`src/rtl/sample_serializer.sv`:
```
// Parallel-to-serial frame shifter: one DATA_W-bit sample per load edge, framed by csnO.
// Optional sticky overrun detection is built only when SAMPLE_OVERRUN_DET_EN is defined.
module sample_serializer #(
  parameter int DATA_W    = 16,
  parameter bit MSB_FIRST = 1'b1
) (
  input  logic              clkI,
  input  logic              rstnI,
  input  logic              loadI,
  input  logic [DATA_W-1:0] dataI,
  output logic              sdoO,
  output logic              csnO,
  output logic              busyO,
  output logic              doneO,
  output logic              overrunO
);

  localparam int CNT_W = $clog2(DATA_W);

  typedef enum logic [1:0] {IDLE, SHIFT, GAP} state_t;

  state_t            state;
  logic              load_q;
  logic              load_edge;
  logic [CNT_W-1:0]  cnt;
  logic [DATA_W-1:0] shreg;

  // load_q resets high so a strobe already high at reset release is not an edge
  assign load_edge = loadI & ~load_q;

  always_ff @(posedge clkI or negedge rstnI) begin
    if (!rstnI) begin
      state  <= IDLE;
      load_q <= 1'b1;
      cnt    <= '0;
      shreg  <= '0;
      sdoO   <= 1'b0;
      csnO   <= 1'b1;
      busyO  <= 1'b0;
      doneO  <= 1'b0;
    end else begin
      load_q <= loadI;
      doneO  <= 1'b0;
      case (state)
        IDLE: begin
          if (load_edge) begin
            // first bit goes out immediately; shreg keeps only the bits still to send
            sdoO  <= MSB_FIRST ? dataI[DATA_W-1] : dataI[0];
            shreg <= MSB_FIRST ? {dataI[DATA_W-2:0], 1'b0} : {1'b0, dataI[DATA_W-1:1]};
            cnt   <= CNT_W'(DATA_W-1);
            csnO  <= 1'b0;
            busyO <= 1'b1;
            state <= SHIFT;
          end
        end
        SHIFT: begin
          if (cnt == '0) begin
            sdoO  <= 1'b0;
            csnO  <= 1'b1;
            doneO <= 1'b1;
            state <= GAP;
          end else begin
            sdoO  <= MSB_FIRST ? shreg[DATA_W-1] : shreg[0];
            shreg <= MSB_FIRST ? {shreg[DATA_W-2:0], 1'b0} : {1'b0, shreg[DATA_W-1:1]};
            cnt   <= cnt - CNT_W'(1);
          end
        end
        GAP: begin
          busyO <= 1'b0;
          state <= IDLE;
        end
        default: state <= IDLE;
      endcase
    end
  end

`ifdef SAMPLE_OVERRUN_DET_EN
  logic overrun;

  // any edge outside IDLE is dropped, including one landing on the GAP->IDLE cycle
  always_ff @(posedge clkI or negedge rstnI) begin
    if (!rstnI)
      overrun <= 1'b0;
    else if (load_edge && state != IDLE)
      overrun <= 1'b1;
  end

  assign overrunO = overrun;
`else
  assign overrunO = 1'b0;
`endif

endmodule

```
`config.mk`:
```
export PLATFORM = asap7
export DESIGN_NAME = sample_serializer
export DESIGN_NICKNAME = d
export VERILOG_FILES = /design/src/rtl/sample_serializer.sv
export SDC_FILE = /design/constraint.sdc
export NUM_CORES = 1
export LEC_CHECK = 0
export BUFFER_PORTS_ARGS = -buffer_cell BUFx2_ASAP7_75t_R
export CAP_MARGIN = 20
export CORE_UTILIZATION = 25
export CORNER = WC
export CTS_CLUSTER_SIZE = 8
export DETAILED_ROUTE_END_ITERATION = 12
export GPL_TIMING_DRIVEN = 0
export HOLD_SLACK_MARGIN = 5.0
export PLACE_DENSITY = 0.52
export SYNTH_ARGS = -nofsm -noshare
export SYNTH_HDL_FRONTEND = slang
export SYNTH_SLANG_ARGS = --single-unit
```
`constraint.sdc`:
```
# times in ps, capacitances in fF
create_clock -name clkI -period 1090 [get_ports clkI]
set_input_delay 327 -clock clkI [delete_from_list [all_inputs] [get_ports clkI]]
set_output_delay 327 -clock clkI [all_outputs]
set_load 1 [all_outputs]
```
; After elaboration in Yosys (flattened, before gate mapping)
; Cells that the tools add are included.
; W data, S select, Z words.
[op_classes]
addsub = 1
eq_ne = 5
mux = 19
bitwise = 2
n_reduce_logical = 9
[op_table]
columns = operator, n
row1 = $mux W16, 2
row2 = $pmux W16 S2, 1
row3 = $mux W4, 2
row4 = $pmux W4 S2, 1
row5 = $mux W1, 7
row6 = $ne A2 B2 Y1 const B, 3
row7 = $pmux W1 S2, 3
row8 = $reduce_and A2 Y1, 3
row9 = $reduce_and A3 Y1, 2
row10 = $logic_not A4 Y1, 1
row11 = $mux W2, 2
row12 = $pmux W2 S2, 1
row13 = $reduce_bool A2 Y1, 2
row14 = $sub A4 B1 Y4 const B, 1
row15 = $eq A2 B1 Y1 const B, 1
row16 = $eq A2 B2 Y1 const B, 1
row17 = $logic_not A2 Y1, 1
row18 = $and A1 B1 Y1, 1
row19 = $not A1 Y1, 1
[totals]
reg_bits = 27
inputBits = 19
out_inout_bits = 5
wordCells = 44

; Depth between registers and ports, before layout
[depth]
ltp_word = 4
depth_mapped = 6
ltp_nobuf = 5

; Worst setup path before layout
; Ideal clock, no wire load.
[synth_path]
path_kind = input -> register
from = in loadI
to = reg shreg[10]
setup_time_ps = 36.4
arrival_ps = 505.2
required_ps = 1053.6
path_slack_ps = 548.4
cell_stages = 5
n_path_buf = 2
cell_sequence = AND4x1 -> BUFx5 -> NOR2x2 -> BUFx12f -> OAI21x1
[synth_via]
elab_chain_cells = 3
[synth_lines]
columns = element, line_no
row1 = from (decl), 9  ; input logic loadI,
row2 = $and A1 B1 Y1, 29  ; assign load_edge = loadI & ~load_q;
row3 = $ne A2 B2 Y1 (no source line), -
row4 = $reduce_and A3 Y1 (no source line), -
row5 = to (signal assigned), 49  ; shreg <= MSB_FIRST ? {dataI[DATA_W-2:0], 1'b0} : {1'b0, dataI[DATA_W-1:1]};
row6 = to (signal assigned), 64  ; shreg <= MSB_FIRST ? {shreg[DATA_W-2:0], 1'b0} : {1'b0, shreg[DATA_W-1:1]};
row7 = to (decl), 26  ; logic [DATA_W-1:0] shreg;
; Every way passes these cells.
; A chain may end at the register's enable or synchronous reset.

; Final worst setup path
[layout_path]
from = reg sdoO
to = out sdoO
[layout_lines]
columns = element, line_no
row1 = from (decl), 11  ; output logic sdoO,
row2 = from (signal assigned), 48  ; sdoO <= MSB_FIRST ? dataI[DATA_W-1] : dataI[0];
row3 = from (signal assigned), 63  ; sdoO <= MSB_FIRST ? shreg[DATA_W-1] : shreg[0];
; No word-level cell between the ends.

==> qor.yml <==
run_status:
  status: "completed"
timing:
  drv_slew: 0
  max_freq_ghz: 1.76
  period_share_pct: 52.0
  worst_slew_margin_rel_pct: 41.6
  final-hold-violation-count: 0
  rsz0062_at_grt: "no"
  setup_tns_ps: 0
  layout_min_cycle_time_ps: 567
  final_setup_fails: 0
  finClkSkew_ps: 9.69
  final.hold.worst_slack_ps: 86.5
  worst-slew-pin-transition_ps: 187
worst_setup_path:
  timing.critical_path.from: "sdoO$_DFFE_PN0P_"
  kind_of_end_point_of_the_critical_path: "output port"
  cp-endpoint: "sdoO"
  crit_path_max_fanout: 2
  cp_cell_sequence: "INVx1, BUFx2"
  critical_path_start_type: "register"
  worst-r2r-setup-slack_ps: 683
  critical_path.slowest_cell: "DFFASRHQNx1_ASAP7_75t_R"
  cp.required_ps: 763
  reg2regPathDepth: 5
  critical_path.reg2reg.endpoint: "shreg[10]$_DFFE_PN0P_"
  worst_ep_arrival_time_ps: 240
  ff_to_ff_start: "cnt[0]$_DFFE_PN0P_"
  crit_path_max_incr_delay_ps: 114
  timing_worst_setup_path_type: "reg2out"
detailed_routing:
  dr_wl_m4_um: 29
  wire_per_inst_um: 1.57
  detail_route.first_pass.iterations: 3
  drt.antenna.violating_nets: 0
  detail_route.vias_per_cell: 5.43
  drc: 0
  routedLengthm2_um: 175
  m3RoutedLength_um: 197
  finalWirelength_um: 415
  vias: 1438
  detailedRoute.firstIterationViolations: 19
  topRoutingLayerUsed: "M5"
global_route:
  grt_pass1_vias: 1427
  global_route_usage_sum_pct: 4.21
  first_pass_grt_wire_length_um: 669
  global_route.overflow_total: 0
  grt_max_degree: 27
clock_tree:
  tritoncts_buffers: 3
  h_tree_levels: 1
  cts_buffer_depth: 2
  cts-resized-gates: 0
  cts_tree: "done"
  insertion_delay_ps: 77
  clock_root_buffer: "BUFx2_ASAP7_75t_R"
  total_setup_buffers_inserted_after_cts: 0
  clock_sinks: 26
  clk_pin_slew_ps: 73
  cts_hold_buffers: 0
floorplan:
  core_area_um2: 80.8
  floorplan.rows: 33
  floorplan.die.height_um: 11.1
  num_io_pins: 24
  initial_utilization_pct: 25.8
  die-area_um2: 124
  die_width_um: 11.1
final_layout:
  regArea_um2: 9.86
  area_delta_synth_final_pct: 24.0
  fill_cells: 414
  multiInputGateArea_um2: 8.66
  layout_cell_share_with_drive_strength_beyond_1_pct: 30.7
  layout.nets: 219
  diodes: 0
  final_util_pct: 32.0
yosys:
  synth_flop_cell: "DFFASRHQNx1_ASAP7_75t_R"
  synth-seq-area-share_pct: 47.2
  yosys.area.top_type_share_pct: 47.2
  avgSynthCellArea_um2: 0.141
  yosysWarningCount: 1
  post_synth_instance_area_um2: 20.9
  synthTopCellsByArea: "DFFASRHQNx1_ASAP7_75t_R 47%, OR3x1_ASAP7_75t_R 12%, OAI21x1_ASAP7_75t_R 8.9%"
  yosys.cell_count.top_type: "OR3x1_ASAP7_75t_R"
  ys_top_cells_by_count: "28 x OR3x1_ASAP7_75t_R, 26 x DFFASRHQNx1_ASAP7_75t_R, 21 x INVx1_ASAP7_75t_R, 16 x OA21x2_ASAP7_75t_R, 16 x OAI21x1_ASAP7_75t_R"
  yosysTopAreaCell: "DFFASRHQNx1_ASAP7_75t_R"
  synthesis.instances: 148
  ys_types: 27
  register_bit_count_reported_by_yosys: 26
  async_flop_share_pct: 100
power_and_ir_drop:
  power.share.sequential_pct: 35.6
  power_report.internal_total_w: 0.0000703
  power.leakage_nw: 235
  vdd_drop_max_v: 0.00109
  cell_area_power_density_mw_per_mm2: 4410
  comb_power_share_pct: 54.4
  switching_share_pct: 38.2
  netSwitchingPower_w: 0.0000436
  proportion_of_power_drawn_by_the_clock_network_pct: 10.0
place:
  hpwl_um: 291
  place.port_buffers: 22
  place.gp.congestion: 0.495
worst_hold_path:
  holdCritPathClass: "reg2reg"
job:
  drv.max_cap_violation_count: 0
==> layer usage <==
metal | vias up | GRT usage (%)
M1 | 567 | -
M2 | 800 | 9.58
M3 | 56 | 8.32
M4 | 15 | 1.53
M5 | 0 | 1.02
M6 | 0 | 0
M7 | - | 0
==> through the flow <==
stage | power [W] | std cells | worst slack, ps | cell area, µm²
4_1_cts | 0.000115 | 265 | 519 | 25.9
3_5_place_dp | 0.000104 | 261 | 501 | 25.5
5_1_grt | 0.000119 | 265 | 508 | 25.9
6_report | 0.000114 | 265 | 523 | 25.9
3_3_place_gp | 0.000103 | 261 | 502 | 25.5
2_1_floorplan | 0.0000945 | 173 | 548 | 22.0
==> area by class of cell <==
type / count / area share [%]
flip-flops and latches: 26 / 38.1
multi-input cells: 85 / 33.5
well taps: 66 / 7.44
repair buffers: 22 / 6.20
inverters: 25 / 4.62
tie cells: 27 / 4.56
plain buffers: 10 / 4.11
clock buffers: 4 / 1.52
==> sequential cells by signal, summed over array words and instances, names as in the netlist <==
signal,count
shreg,15
cnt,4
state,2
busyO,1
csnO,1
doneO,1
load_q,1
sdoO,1
==> cells by family after synthesis <==
family	count (synthesis)	share of synthesized area (%)
buf+inv	35	10.8
simple gates	43	19.6
flops	26	47.2
compound gates	42	21.9
other cells	2	0.419
==> worst min-delay path by stage <==
| stage | start | end | depth (start not counted) |
|---|---|---|---|
| after CTS | cnt[3]$_DFFE_PN0P_ | cnt[3]$_DFFE_PN0P_ | 1 |
| after detailed placement | cnt[3]$_DFFE_PN0P_ | cnt[3]$_DFFE_PN0P_ | 1 |
| final | cnt[3]$_DFFE_PN0P_ | cnt[3]$_DFFE_PN0P_ | 1 |
| after global routing | cnt[3]$_DFFE_PN0P_ | cnt[3]$_DFFE_PN0P_ | 1 |
| after floorplan | cnt[3]$_DFFE_PN0P_ | cnt[3]$_DFFE_PN0P_ | 1 |
| after global placement | cnt[3]$_DFFE_PN0P_ | cnt[3]$_DFFE_PN0P_ | 1 |
==> critical path: cells and delay by family, from the launching register on <==
kind,cells,cell delay [ps]
buf+inv,2,49
flops,1,114
==> layout by cell type, fill, tap and decap left out, drive strengths merged, types with 5 or more instances in the layout <==
master / n
DFFASRHQN: 26
BUF: 36
INV: 25
AO21: 5
OR3: 28
TIEHI: 26
OA21: 16
OAI21: 16
==> power groups by stage <==
stage / registers [W] / logic (W) / clock network, W
finish: 0.0000406 / 0.0000621 / 0.0000114
global route: 0.0000414 / 0.0000652 / 0.0000122
CTS: 0.0000406 / 0.0000623 / 0.0000118
detailed placement: 0.0000413 / 0.0000622 / 0
global placement: 0.0000412 / 0.0000618 / 0
floorplan: 0.0000403 / 0.0000542 / 0
(Power assumes the default switching activity.)
